File: src/rtl/alu_pkg.sv
// Shared ALU definitions: data width, skid-buffer occupancy states and the
// shifter status-flag bundle.
package alu_pkg;

    localparam int ALU_WIDTH = 32;

    typedef enum logic [1:0] {
        EMPTY = 2'd0,
        ONE   = 2'd1,
        FULL  = 2'd2
    } occ_t;

    typedef struct packed {
        logic z;
        logic n;
        logic c;
        logic l;
    } shift_flags_t;

endpackage

File: src/rtl/shift_flag_gen.sv
// Combinational status flags for a left-shift result: zero, negative,
// carry (last bit shifted out) and lost-bits.
module shift_flag_gen
    import alu_pkg::*;
#(
    parameter int WIDTH = ALU_WIDTH,
    parameter int SHW   = $clog2(WIDTH)
) (
    input  logic [WIDTH-1:0]                 a,
    input  logic [SHW-1:0]                   shamt,
    input  logic [WIDTH-1:0]                 s,
    output logic [$bits(shift_flags_t)-1:0]  flags
);

    logic [WIDTH-1:0] lost_mask;
    logic [SHW-1:0]   c_idx;
    shift_flags_t     f;

    // Top shamt bits of A leave the word; an all-zero mask when shamt is 0.
    assign lost_mask = ~({WIDTH{1'b1}} >> shamt);
    // WIDTH - shamt, which wraps cleanly because WIDTH is a power of two.
    assign c_idx     = -shamt;

    always_comb begin
        f.z = (s == '0);
        f.n = s[WIDTH-1];
        f.l = |(a & lost_mask);
        f.c = (shamt != '0) ? a[c_idx] : 1'b0;
    end

    assign flags = f;

endmodule

File: src/rtl/shift_result_stage.sv
// Registered output stage behind the left shifter with a 2-entry skid buffer.
// Define SHIFT_RESULT_FLAGS_EN to build Z/N/C/L flag generation and storage.
module shift_result_stage
    import alu_pkg::*;
#(
    parameter int WIDTH = ALU_WIDTH,
    parameter int SHW   = $clog2(WIDTH)
) (
    input  logic             clk,
    input  logic             rst_n,
    input  logic             in_valid,
    output logic             in_ready,
    input  logic [WIDTH-1:0] in_a,
    input  logic [SHW-1:0]   in_shamt,
    input  logic [WIDTH-1:0] in_s,
    output logic             out_valid,
    input  logic             out_ready,
    output logic [WIDTH-1:0] out_s,
    output logic             out_z,
    output logic             out_n,
    output logic             out_c,
    output logic             out_l
);

    occ_t             occ, occ_nxt;
    logic             acc, drn;
    logic             ld_main_in, ld_main_skid, ld_skid;
    logic [WIDTH-1:0] main_s, skid_s;

    // Ready comes from occupancy alone, so no combinational path from out_ready.
    assign in_ready  = (occ != FULL);
    assign out_valid = (occ != EMPTY);
    assign acc       = in_valid & in_ready;
    assign drn       = out_valid & out_ready;

    always_ff @(posedge clk or negedge rst_n) begin
        if (!rst_n) occ <= EMPTY;
        else        occ <= occ_nxt;
    end

    always_comb begin
        occ_nxt      = occ;
        ld_main_in   = 1'b0;
        ld_main_skid = 1'b0;
        ld_skid      = 1'b0;
        case (occ)
            EMPTY: begin
                if (acc) begin
                    occ_nxt    = ONE;
                    ld_main_in = 1'b1;
                end
            end
            ONE: begin
                if (acc && drn) begin
                    ld_main_in = 1'b1;
                end else if (drn) begin
                    occ_nxt = EMPTY;
                end else if (acc) begin
                    occ_nxt = FULL;
                    ld_skid = 1'b1;
                end
            end
            FULL: begin
                if (drn) begin
                    occ_nxt      = ONE;
                    ld_main_skid = 1'b1;
                end
            end
            default: occ_nxt = EMPTY;
        endcase
    end

    always_ff @(posedge clk or negedge rst_n) begin
        if (!rst_n) begin
            main_s <= '0;
            skid_s <= '0;
        end else begin
            if (ld_main_in)        main_s <= in_s;
            else if (ld_main_skid) main_s <= skid_s;
            if (ld_skid)           skid_s <= in_s;
        end
    end

    assign out_s = main_s;

`ifdef SHIFT_RESULT_FLAGS_EN
    shift_flags_t in_f, main_f, skid_f;

    shift_flag_gen #(
        .WIDTH (WIDTH),
        .SHW   (SHW)
    ) u_flag_gen (
        .a     (in_a),
        .shamt (in_shamt),
        .s     (in_s),
        .flags (in_f)
    );

    // Flags travel alongside their word through main/skid.
    always_ff @(posedge clk or negedge rst_n) begin
        if (!rst_n) begin
            main_f <= '0;
            skid_f <= '0;
        end else begin
            if (ld_main_in)        main_f <= in_f;
            else if (ld_main_skid) main_f <= skid_f;
            if (ld_skid)           skid_f <= in_f;
        end
    end

    assign out_z = main_f.z;
    assign out_n = main_f.n;
    assign out_c = main_f.c;
    assign out_l = main_f.l;
`else
    logic unused_in;
    assign unused_in = ^{in_a, in_shamt};

    assign out_z = 1'b0;
    assign out_n = 1'b0;
    assign out_c = 1'b0;
    assign out_l = 1'b0;
`endif

endmodule

File: config.mk
export PLATFORM = asap7
export DESIGN_NAME = shift_result_stage
export DESIGN_NICKNAME = d
export VERILOG_FILES = /design/src/rtl/alu_pkg.sv /design/src/rtl/shift_flag_gen.sv /design/src/rtl/shift_result_stage.sv
export SDC_FILE = /design/constraint.sdc
export NUM_CORES = 1
export LEC_CHECK = 0
export ABC_AREA = 1
export BUFFER_PORTS_ARGS = -buffer_cell BUFx2_ASAP7_75t_R
export CAP_MARGIN = 10
export CELL_PAD_IN_SITES_DETAIL_PLACEMENT = 1
export CELL_PAD_IN_SITES_GLOBAL_PLACEMENT = 1
export CORE_MARGIN = 3
export CORE_UTILIZATION = 45
export CORNER = BC
export CTS_CLUSTER_DIAMETER = 10
export DETAILED_ROUTE_END_ITERATION = 8
export HOLD_SLACK_MARGIN = 5.0
export PLACE_DENSITY_LB_ADDON = 0.2
export SLEW_MARGIN = 20
export SYNTH_ARGS = -nofsm -noshare
export SYNTH_HDL_FRONTEND = slang
export SYNTH_HIERARCHICAL = 1
export SYNTH_MINIMUM_KEEP_SIZE = 0
export SYNTH_SLANG_ARGS = --single-unit
File: constraint.sdc
# times in ps, capacitances in fF
create_clock -name clk -period 280 [get_ports clk]
set_input_delay 42 -clock clk [delete_from_list [all_inputs] [get_ports clk]]
set_output_delay 42 -clock clk [all_outputs]
set_load 2 [all_outputs]
# Word level (Yosys, flattened, before mapping)
# Cells that the tools add are included.
# totals
inputBits	73
regBits	66
# op_classes
reduce_logical	5
bitwise	2
eq_ne	7
muxes	16
# op_table
op	n
$mux W32	2
$mux W2	5
$ne A2 B2 Y1 const B	4
$mux W1	7
$pmux W2 S3	1
$reduce_and A4 Y1	1
$reduce_bool A2 Y1	2
$ne A3 B3 Y1 const B	1
$and A1 B1 Y1	2
$eq A2 B1 Y1 const B	1
$eq A2 B2 Y1 const B	1
$logic_not A2 Y1	1
$pmux W1 S2	1
$logic_and A1 B1 Y1	1

# Longest topological paths before layout
# Gate-level depths: netlist of run 1.
# depth
word_depth	6
depth_mapped	7

# Worst setup path before layout of run 1
# Ideal clock, no wire load.
# synth_path
path_type	reg-to-reg
from	reg occ[0]
to	reg main_s[13] (netlist: out_s[13])
path_slack_ps	112.7
arrival_ps	152.4
setup_ps	14.9
stages_incl_launch_ff	7
synth_period_minus_slack_ps	167.3
t_required_ps	265.1
cell_sequence	DFFASRHQNx1 NOR2x2 BUFx12f BUFx12f NOR3x1 NOR2x1 NAND2x2
# synth_between
elab_chain_cells	6
elab_cells_between_ends	15
# synth_lines
item	line_no	rtl
start, declared	shift_result_stage.sv:25	occ_t occ, occ_nxt;
start signal, assigned	shift_result_stage.sv:38	else occ <= occ_nxt;
$ne A2 B2 Y1 or $reduce_bool A2 Y1 (tied branches)	shift_result_stage.sv:31, shift_result_stage.sv:32	
$and A1 B1 Y1, on equally long branches	shift_result_stage.sv:33, shift_result_stage.sv:34	
$logic_and A1 B1 Y1	shift_result_stage.sv:54	if (acc && drn) begin
$mux W1	shift_result_stage.sv:54	
$pmux W1 S2	shift_result_stage.sv:46	case (occ)
$mux W32 or $reduce_bool A2 Y1 (tied branches)	n/a	
end signal, assigned	shift_result_stage.sv:78	if (ld_main_in) main_s <= in_s;
end signal, assigned	shift_result_stage.sv:79	else if (ld_main_skid) main_s <= skid_s;
end, declared	shift_result_stage.sv:28	logic [WIDTH-1:0] main_s, skid_s;
# Several ways; a longest one is shown, not always the timed one.
# A chain may end at the register's enable or synchronous reset.

# Worst setup path in the final report of run 1
# layout_path
from	reg occ[0]
to	reg occ[1]
# layout_between
elab_chain_cells	5
elab_cells_between_ends	16
# layout_lines
item	line_no
$reduce_bool A2 Y1 or $ne A2 B2 Y1 (tied branches)	shift_result_stage.sv:32, shift_result_stage.sv:31
$and A1 B1 Y1, on equally long branches	shift_result_stage.sv:34, shift_result_stage.sv:33
$mux W2 or $logic_and A1 B1 Y1 (tied branches)	shift_result_stage.sv:56, shift_result_stage.sv:54
$mux W2 or $ne A2 B2 Y1 (tied branches)	n/a
$pmux W2 S3 or $reduce_and A4 Y1 (tied branches)	n/a
# Several ways; a longest one is shown, not always the timed one. The select of a mux whose other input is x is not followed.

==> results by group, run 1 <==
Placement
  – Routability Congestion: 0.509
  – PortBufs: 69
  – Pre-CTS worst setup slack: 63.0 ps
  – Post-DP HPWL: 904 um
  – Post-DP Area: 68.5 um2

Layout
  – Post-route cell area: 70.0 um2
  – Total Nets Final: 605
  – Ant diodes: 0
  – Layout area overhead: 14.2%
  – Share of cells above drive strength 1: 25.1%

Logic synthesis
  – Synth Area per Inst: 0.153 um2
  – Yosys top cell by area: DFFASRHQNx1
  – Ys Warns: 32
  – Seq/Total Area, Yosys: 40.8%
  – Synth unique cells: 23
  – Top FF cell, synth: DFFASRHQNx1
  – Most common cell in the netlist: DFFASRHQNx1
  – Synth top area cells: DFFASRHQNx1, NOR2x1, NAND3x1
  – Commonest cells post-synth: DFFASRHQNx1, INVx1, NOR2x1
  – Mapped Area: 61.3 um2
  – Synth async-reset ratio: 100%
  – Area share of the largest cell type after synthesis: 40.8%
  – Syn Inst Count: 400
  – Seq cells post-synth: 66

Setup path
  – Register-to-Register Path Depth: 5
  – Cells along the critical path: NOR2x2 > BUFx6f > NAND2x1 > BUFx3 > OAI21x1
  – CP max-delay cell: DFFASRHQNx1
  – Crit-path max FO: 22
  – CP startpoint kind: flip-flop
  – Critical path capture point type: flip-flop
  – Data arrival, critical path: 263 ps
  – CP Depth: 5
  – CP top delay family: flip-flops
  – Required time worst endpoint: 321 ps
  – Crit path buffers/inverters: 2
  – Slowest stage delay, CP: 65 ps
  – CP Class: reg2reg

STA
  – Post-route setup slack: 57.9 ps
  – # setup viols final: 0
  – RSZ-0062 raised after global routing: no
  – Worst Tran Pin Value: 152 ps
  – Tcrit/Tclk final: 79.3%
  – Final Hold Viols: 0
  – Min Tclk post-route: 222 ps
  – Worst slew margin: 52.5%
  – Setup TNS: 0 ps
  – Slew Viols, Final: 0
  – Clock skew: 2.19 ps
  – FMAX: 4500 MHz

Pwr
  – Peak supply drop: 0.00413 V
  – Final Power: 1.28 mW
  – Power per standard cell area: 18300 nW/um2
  – Leak pwr: 31.4 nW

Routing
  – Residual DRC count: 0
  – Uppermost layer routed: M5
  – Wirelength per Cell: 1.94 um
  – M3 routed WL: 552 um
  – M2 Wirelength: 434 um
  – Via count: 3673
  – Starting DRT DRC Count: 52
  – Final ANT Viol Nets: 0
  – Routed WL: 1200 um
  – M4 routed WL: 132 um
  – Via/cell ratio: 5.94
  – DRT Pass-1 Iters: 4

Global route
  – Largest net degree at the start of global routing: 40
  – Vias in the first global route: 3643
  – Global-route wire length before repair: 1900 um
  – GRT Overall Usage: 4.91%
  – GR Overflow Total: 0

Clocking
  – CTS Sinks: 66
  – Clock root cell: BUFx4
  – CTS clk-pin slew, worst paths: 15 ps
  – CTS-repair resized insts: 0
  – Worst-skew pair later-pin latency: 46 ps
  – TritonCTS Buffers: 9
  – Total number of H-tree levels: 3
  – Setup Buffers After CTS: 0
  – Clock buffer depth: 2
  – CTS tree: built
  – CTS Hold Bufs: 0

Floorplanning
  – Die Wd: 17.7 um
  – Die Area: 312 um2
  – Rows: 42
  – Core area: 132 um2
  – I/O pin count: 111
  – Initial core utilization: 46.5%
  – DIE HEIGHT: 17.7 um

Hold path
  – WHS Path Cells: 2
  – Classification of the worst-slack hold path: in2reg

Run status
  – Status: complete, no violations

Job
  – Max Cap Viol: 0
==> flip-flops by register name (all words and copies together) (netlist names) <==
signal  count
out_s      32
skid_s     32
occ         2
==> cell families (layout without fill, tap and decap cells) <==
kind of cell    Yosys count  after routing  synth area share [%]
flops                    66             66                  40.8
buf+inv                  96            162                  12.5
simple gates            171            171                  35.6
other cells               2             70                 0.143
compound gates           65             65                  10.9
==> cells in the final DEF (no fill, tap or decap) <==
| cell | netlist | layout |
|---|---|---|
| TIELOx1 | 1 | 4 |
| NAND2x2 | 32 | 32 |
| BUFx2 | 8 | 71 |
| AND2x4 | 1 | 1 |
| NAND3x2 | 1 | 1 |
| NAND2x1 | 6 | 6 |
| BUFx6f | 5 | 6 |
| INVx2 | 1 | 1 |
| BUFx4 | 0 | 9 |
| NOR3x1 | 32 | 32 |
| OR4x1 | 1 | 1 |
| INVx3 | 1 | 1 |
| NAND3x1 | 32 | 32 |
| OAI21x1 | 33 | 33 |
| AO21x1 | 32 | 32 |
| BUFx3 | 5 | 8 |
| NOR2x1 | 64 | 64 |
| INVx1 | 64 | 64 |
| BUFx8 | 0 | 2 |
| DFFASRHQNx1 | 66 | 66 |
| AND2x2 | 1 | 1 |
| NOR2x2 | 1 | 1 |
| TIEHIx1 | 1 | 66 |
==> layer usage <==
metal / vias to the layer above / global-route usage (%)
M7: - / 0
M6: 0 / 0
M5: 0 / 2.40
M4: 64 / 2.75
M3: 157 / 9.14
M2: 2025 / 9.90
M1: 1427 / -
==> cell type report <==
cell class | count | area, um2
clock buffer | 13 | 1.41
timing repair buffer | 83 | 6.60
tap | 84 | 2.45
tie | 70 | 3.06
inverter | 66 | 2.93
multi-input combinational | 236 | 28.5
sequential | 66 | 25.0
fill | 909 | 61.7
==> worst register-to-register path, delay by kind of cell, from the launching register on <==
kind                   cells  stage delay [ps]
AND/OR/NAND/NOR            2               61
flip-flops                 1               65
buffers and inverters      2               66
AO/OA/AOI/OAI              1               25
==> per-stage QoR <==
stage	util, %	hold WS [ps]	std cells
after global placement	52.1	47.8	605
after floorplan	-	25.1	468
after detailed placement	52.1	48.6	605
after CTS	53.1	6.30	618
after global routing	53.1	5.02	618
final	53.1	7.94	618
==> final timing paths <==
path                                        start                      to  slack (ps)
max                            occ[0]$_DFFE_PN0P_      occ[1]$_DFFE_PN0P_          58
min                                     out_ready      occ[1]$_DFFE_PN0P_           8
max reg2reg                    occ[0]$_DFFE_PN0P_      occ[1]$_DFFE_PN0P_          58
min reg2reg                skid_s[11]$_DFFE_PN0P_  skid_s[11]$_DFFE_PN0P_          49
max in group asynchronous                   rst_n   skid_s[4]$_DFFE_PN0P_         181
min in group asynchronous                   rst_n   out_s[18]$_DFFE_PN0P_          12
==> report_power, final <==
group / internal (mW) / switching, mW / total [mW]
clock network: 0.118 / 0.118 / 0.236
logic: 0.205 / 0.301 / 0.506
registers: 0.476 / 0.0645 / 0.540
Note: power is estimated with default switching activity, not from simulation.
==> run 2, diff against run 1 <==
CORE_UTILIZATION = 44   (was 45)
clock period = 205 ps   (was 280 ps; I/O delays follow)
==> run 2 against run 1 <==
Net effect: sequential power rose by 36%; clock-buffer cell count rose by 1; global-route usage barely moved.
==> results by group, run 2 (synthesis results as in run 1) <==
Run status
  – Status: complete, no violations (unchanged)

Layout
  – Ant diodes: 0 (unchanged)
  – Total Nets Final: 643 (was 605)
  – Post-route cell area: 72.7 um2 (was 70.0 um2)
  – Fillcell total: 955 (was 909)
  – Layout area overhead: 18.7% (was 14.2%)
  – Commonest non-fill, non-tap cell in the layout: BUFx2 (unchanged)
  – Final Util: 54.5% (was 53.1%)
  – Register area: 25.0 um2 (unchanged)
  – Multi-input logic area: 28.5 um2 (unchanged)
  – Share of cells above drive strength 1: 30.2% (was 25.1%)
  – Most frequent cells in the layout: BUFx2, DFFASRHQNx1, TIEHIx1 (unchanged)

Routing
  – Starting DRT DRC Count: 40 (was 52)
  – M2 Wirelength: 475 um (was 434 um)
  – Via/cell ratio: 5.84 (was 5.94)
  – Residual DRC count: 0 (unchanged)
  – M4 routed WL: 108 um (was 132 um)
  – Wirelength per Cell: 1.91 um (was 1.94 um)
  – M3 routed WL: 593 um (was 552 um)
  – Final ANT Viol Nets: 0 (unchanged)
  – Routed WL: 1260 um (was 1200 um)
  – Via count: 3836 (was 3673)
  – DRT Pass-1 Iters: 3 (was 4)

STA
  – FMAX: 5310 MHz (was 4500 MHz)
  – Tcrit/Tclk final: 91.8% (was 79.3%)
  – Clock skew: 2.29 ps (was 2.19 ps)
  – Worst slew margin: 62.4% (was 52.5%)
  – Min Tclk post-route: 188 ps (was 222 ps)
  – Slew Viols, Final: 0 (unchanged)
  – RSZ-0062 raised after global routing: no (unchanged)
  – Tightest hold margin: 8.46 ps (was 7.94 ps)
  – Setup TNS: 0 ps (unchanged)
  – Final Hold Viols: 0 (unchanged)
  – Worst Tran Pin Value: 120 ps (was 152 ps)
  – # setup viols final: 0 (unchanged)

Global route
  – GRT Overall Usage: 4.93% (was 4.91%)
  – Global-route wire length before repair: 2010 um (was 1900 um)
  – Largest net degree at the start of global routing: 52 (was 40)
  – GR Overflow Total: 0 (unchanged)
  – Vias in the first global route: 3882 (was 3643)

Clocking
  – TritonCTS Buffers: 9 (unchanged)
  – CTS tree: built (unchanged)
  – Worst-skew pair later-pin latency: 46 ps (about the same)
  – Setup Buffers After CTS: 0 (unchanged)
  – Clock root cell: BUFx4 (unchanged)
  – CTS Sinks: 66 (unchanged)
  – Clock buffer depth: 2 (unchanged)
  – CTS clk-pin slew, worst paths: 15 ps (about the same)
  – Total number of H-tree levels: 3 (unchanged)

Setup path
  – Slowest stage delay, CP: 49 ps (was 65 ps)
  – CP max-delay cell: DFFASRHQNx1 (unchanged)
  – Crit-path max FO: 36 (was 22)
  – Data arrival, critical path: 220 ps (was 263 ps)
  – Critical path capture point type: flip-flop (unchanged)
  – Register-to-Register Path Depth: 5 (unchanged)
  – CP startpoint kind: flip-flop (unchanged)
  – Cells along the critical path: NOR2x2 > BUFx3 > NOR3x1 > NOR2x1 > NAND2x2 (was NOR2x2 > BUFx6f > NAND2x1 > BUFx3 > OAI21x1)
  – CP Class: reg2reg (unchanged)
  – Required time worst endpoint: 237 ps (was 321 ps)

Placement
  – Routability Congestion: 0.510 (was 0.509)
  – PortBufs: 69 (unchanged)
  – Post-DP Area: 68.7 um2 (was 68.5 um2)
  – Post-DP HPWL: 917 um (was 904 um)

Floorplanning
  – Initial core utilization: 45.9% (was 46.5%)
  – Die Area: 317 um2 (was 312 um2)
  – I/O pin count: 111 (unchanged)
  – DIE HEIGHT: 17.8 um (was 17.7 um)
  – Die Wd: 17.8 um (was 17.7 um)
  – Rows: 42 (unchanged)
  – Core area: 133 um2 (was 132 um2)

Hold path
  – Classification of the worst-slack hold path: in2async (was in2reg)

Pwr
  – Peak supply drop: 0.00681 V (was 0.00413 V)
  – Leak pwr: 33.0 nW (was 31.4 nW)
  – Power per standard cell area: 24200 nW/um2 (was 18300 nW/um2)

Job
  – Max Cap Viol: 0 (unchanged)
## run 2: cell count changes in the layout (fill, tap and decap cells not counted)
| cell | previous run | this run |
|---|---|---|
| BUFx8 | 2 | 1 |
| BUFx3 | 8 | 10 |
| BUFx2 | 71 | 109 |
## run 2: worst max-delay path: cells and delay by family, from the launching register on
family                 cells  cell delay, ps
buffers and inverters      1              39
flip-flops                 1              49
AND/OR/NAND/NOR            4              62
## run 2: cell type report
class | instances | area share (%)
Tie cell | 70 | 4.21
Inverter | 66 | 4.03
Timing Repair Buffer | 121 | 12.9
Tap cell | 84 | 3.37
Multi-Input combinational cell | 236 | 39.2
Sequential cell | 66 | 34.4
Clock buffer | 14 | 1.90
## run 2: power breakdown
| group | switching [mW] | internal (mW) |
|---|---|---|
| sequential | 0.0842 | 0.650 |
| clock | 0.161 | 0.151 |
| combinational | 0.422 | 0.295 |
| total | 0.667 | 1.10 |
## run 2: path summary, 6_finish.rpt
kind | from | to | slack [ps]
worst min-delay path | rst_n | skid_s[11]$_DFFE_PN0P_ | 8
max in group asynchronous | rst_n | out_s[23]$_DFFE_PN0P_ | 160
worst max register to register | occ[0]$_DFFE_PN0P_ | out_s[3]$_DFFE_PN0P_ | 17
min in group clk | out_ready | occ[1]$_DFFE_PN0P_ | 9
worst min register to register | skid_s[26]$_DFFE_PN0P_ | skid_s[26]$_DFFE_PN0P_ | 49
worst max-delay path | occ[0]$_DFFE_PN0P_ | out_s[3]$_DFFE_PN0P_ | 17
## run 2: metrics by stage
step	power (mW)	std cells	setup slack [ps]
3_5_place_dp	1.46	607	27.4
2_1_floorplan	1.34	468	37.7
5_1_grt	1.84	657	13.2
4_1_cts	1.79	657	18.7
3_3_place_gp	1.45	607	28.6
6_report	1.76	657	16.7
## run 2: metal layers
metal  global-route usage, %  share of wire [%]  up-vias
M5                      2.49                6.4        0
M7                         0                  0        -
M3                      9.41                 47      144
M2                      10.1                 38     2132
M1                         -                  -     1504
M6                         0                  0        0
M4                      2.16                8.6       56
## run 2: repair_timing
item / 4_1_cts / 5_1_grt
endpoints found under the hold margin: 49 / 0
hold buffers: 36 / 0
gates resized for setup: 0 / 0
==> run 3, diff against run 2 <==
RECOVER_POWER = 50   (was unset)
SLEW_MARGIN = 10   (was 20)
==> run 3 against run 2 <==
Net effect: sequential share of layout area barely moved; first-iteration DRC count unchanged; via count unchanged; clock power hardly changed; fmax hardly changed; global-route usage unchanged; total power about the same; largest cell class unchanged; highest routed layer unchanged.
==> results by group, run 3 (synthesis results as in run 1) <==
Routing
  – DRT Pass-1 Iters: 3 (unchanged)
  – Via count: 3836 (unchanged)
  – Uppermost layer routed: M5 (unchanged)
  – M3 routed WL: 592 um (was 593 um)
  – M4 routed WL: 108 um (unchanged)
  – Final ANT Viol Nets: 0 (unchanged)
  – M2 Wirelength: 475 um (unchanged)
  – Routed WL: 1260 um (unchanged)
  – Wirelength per Cell: 1.91 um (unchanged)
  – Via/cell ratio: 5.84 (unchanged)
  – Residual DRC count: 0 (unchanged)
  – Starting DRT DRC Count: 40 (unchanged)

Pwr
  – Share of power burned in registers: 41.7% (was 41.6%)
  – Comb pwr share: 40.6% (was 40.7%)
  – Net Sw Power: 667 uW (about the same)
  – Final Power: 1.76 mW (about the same)
  – Leak pwr: 32.9 nW (was 33.0 nW)
  – Clock share of power: 17.7% (about the same)
  – Switching part of the total: 37.8% (about the same)
  – Peak supply drop: 0.00681 V (about the same)
  – P_int: 1.10 mW (about the same)
  – Power per standard cell area: 24300 nW/um2 (was 24200 nW/um2)

Floorplanning
  – Core area: 133 um2 (unchanged)
  – Rows: 42 (unchanged)
  – Die Area: 317 um2 (unchanged)
  – I/O pin count: 111 (unchanged)
  – Initial core utilization: 45.9% (unchanged)
  – DIE HEIGHT: 17.8 um (unchanged)
  – Die Wd: 17.8 um (unchanged)

Setup path
  – FF-to-FF setup slack: 17 ps (about the same)
  – Required time worst endpoint: 237 ps (about the same)
  – CP Class: reg2reg (unchanged)
  – Critical path capture point type: flip-flop (unchanged)
  – Register-to-Register Path Depth: 5 (unchanged)
  – Crit-path max FO: 36 (unchanged)
  – CP startpoint kind: flip-flop (unchanged)
  – Data arrival, critical path: 220 ps (about the same)

Layout
  – Most frequent cells in the layout: BUFx2, DFFASRHQNx1, TIEHIx1 (unchanged)
  – Register area: 25.0 um2 (unchanged)
  – Multi-input logic area: 28.5 um2 (unchanged)
  – Share of cells above drive strength 1: 30.2% (unchanged)
  – Commonest non-fill, non-tap cell in the layout: BUFx2 (unchanged)
  – Final Util: 54.4% (was 54.5%)
  – Total Nets Final: 643 (unchanged)
  – Layout area overhead: 18.6% (was 18.7%)
  – Fillcell total: 955 (unchanged)
  – Ant diodes: 0 (unchanged)

Clocking
  – Setup Buffers After CTS: 0 (unchanged)
  – Worst-skew pair later-pin latency: 46 ps (about the same)
  – TritonCTS Buffers: 9 (unchanged)
  – Clock root cell: BUFx4 (unchanged)
  – Clock buffer depth: 2 (unchanged)
  – CTS Sinks: 66 (unchanged)
  – CTS clk-pin slew, worst paths: 15 ps (about the same)
  – CTS-repair resized insts: 0 (unchanged)
  – CTS tree: built (unchanged)
  – Total number of H-tree levels: 3 (unchanged)
  – CTS Hold Bufs: 36 (unchanged)

STA
  – Clock skew: 2.29 ps (about the same)
  – Worst Tran Pin Value: 196 ps (was 120 ps)
  – Min Tclk post-route: 188 ps (about the same)
  – RSZ-0062 raised after global routing: no (unchanged)
  – # setup viols final: 0 (unchanged)
  – FMAX: 5310 MHz (about the same)
  – Tcrit/Tclk final: 91.8% (about the same)
  – Setup TNS: 0 ps (unchanged)
  – Worst slew margin: 38.7% (was 62.4%)
  – Final Hold Viols: 0 (unchanged)
  – Slew Viols, Final: 0 (unchanged)

Run status
  – Status: complete, no violations (unchanged)

Placement
  – Post-DP HPWL: 917 um (unchanged)
  – PortBufs: 69 (unchanged)
  – Routability Congestion: 0.510 (unchanged)

Hold path
  – Classification of the worst-slack hold path: in2reg (was in2async)
  – WHS Path Cells: 3

Global route
  – Largest net degree at the start of global routing: 52 (unchanged)
  – Vias in the first global route: 3882 (unchanged)
  – Global-route wire length before repair: 2010 um (unchanged)
  – GRT Overall Usage: 4.93% (unchanged)
  – GR Overflow Total: 0 (unchanged)

Job
  – Max Cap Viol: 0 (unchanged)
[run 3: cell types whose count changed in the layout (fill, tap and decap cells not counted)]
cell    delta
BUFx2      +2
BUFx3      -1
BUFx6f     -1
[run 3: final cells by class]
type,count,area share [%]
Sequential cell,66,34.4
Multi-Input combinational cell,236,39.2
Clock buffer,14,1.91
Timing Repair Buffer,121,12.8
Tap cell,84,3.37
Inverter,66,4.03
Tie cell,70,4.22
[run 3: final timing paths]
kind / from / end
worst max register to register: occ[0]$_DFFE_PN0P_ / out_s[3]$_DFFE_PN0P_
worst min register to register: skid_s[26]$_DFFE_PN0P_ / skid_s[26]$_DFFE_PN0P_
max in group asynchronous: rst_n / out_s[23]$_DFFE_PN0P_
worst min-delay path: out_ready / occ[1]$_DFFE_PN0P_
worst max-delay path: occ[0]$_DFFE_PN0P_ / out_s[3]$_DFFE_PN0P_
min in group asynchronous: rst_n / out_s[3]$_DFFE_PN0P_
[run 3: critical path, cell delays in order, from the launching register on]
cell	delay, ps
DFFASRHQNx1	49
NOR2x2	16
BUFx3	39
NOR3x1	19
NOR2x1	16
NAND2x2	11
[run 3: per-stage QoR]
step	instance area, um2	std cells	hold slack (ps)	worst slack, ps
floorplan	64.2	468	13.8	37.7
global placement	68.7	607	37.8	28.6
detailed placement	68.7	607	37.8	27.4
CTS	72.7	657	7.98	18.7
global route	72.6	657	7.44	13.2
finish	72.6	657	9.12	16.7
[run 3: power by group through the flow]
stage,Combinational (mW),Sequential (mW),Clock (mW)
finish,0.716,0.734,0.312
global route,0.761,0.742,0.335
CTS,0.732,0.735,0.319
detailed placement,0.714,0.747,0
global placement,0.706,0.742,0
floorplan,0.596,0.741,0
[run 3: routing by layer]
metal | global-route usage (%) | vias to the layer above
M1 | - | 1504
M2 | 10.1 | 2132
M3 | 9.41 | 144
M4 | 2.16 | 56
M5 | 2.49 | 0
M6 | 0 | 0
M7 | 0 | -
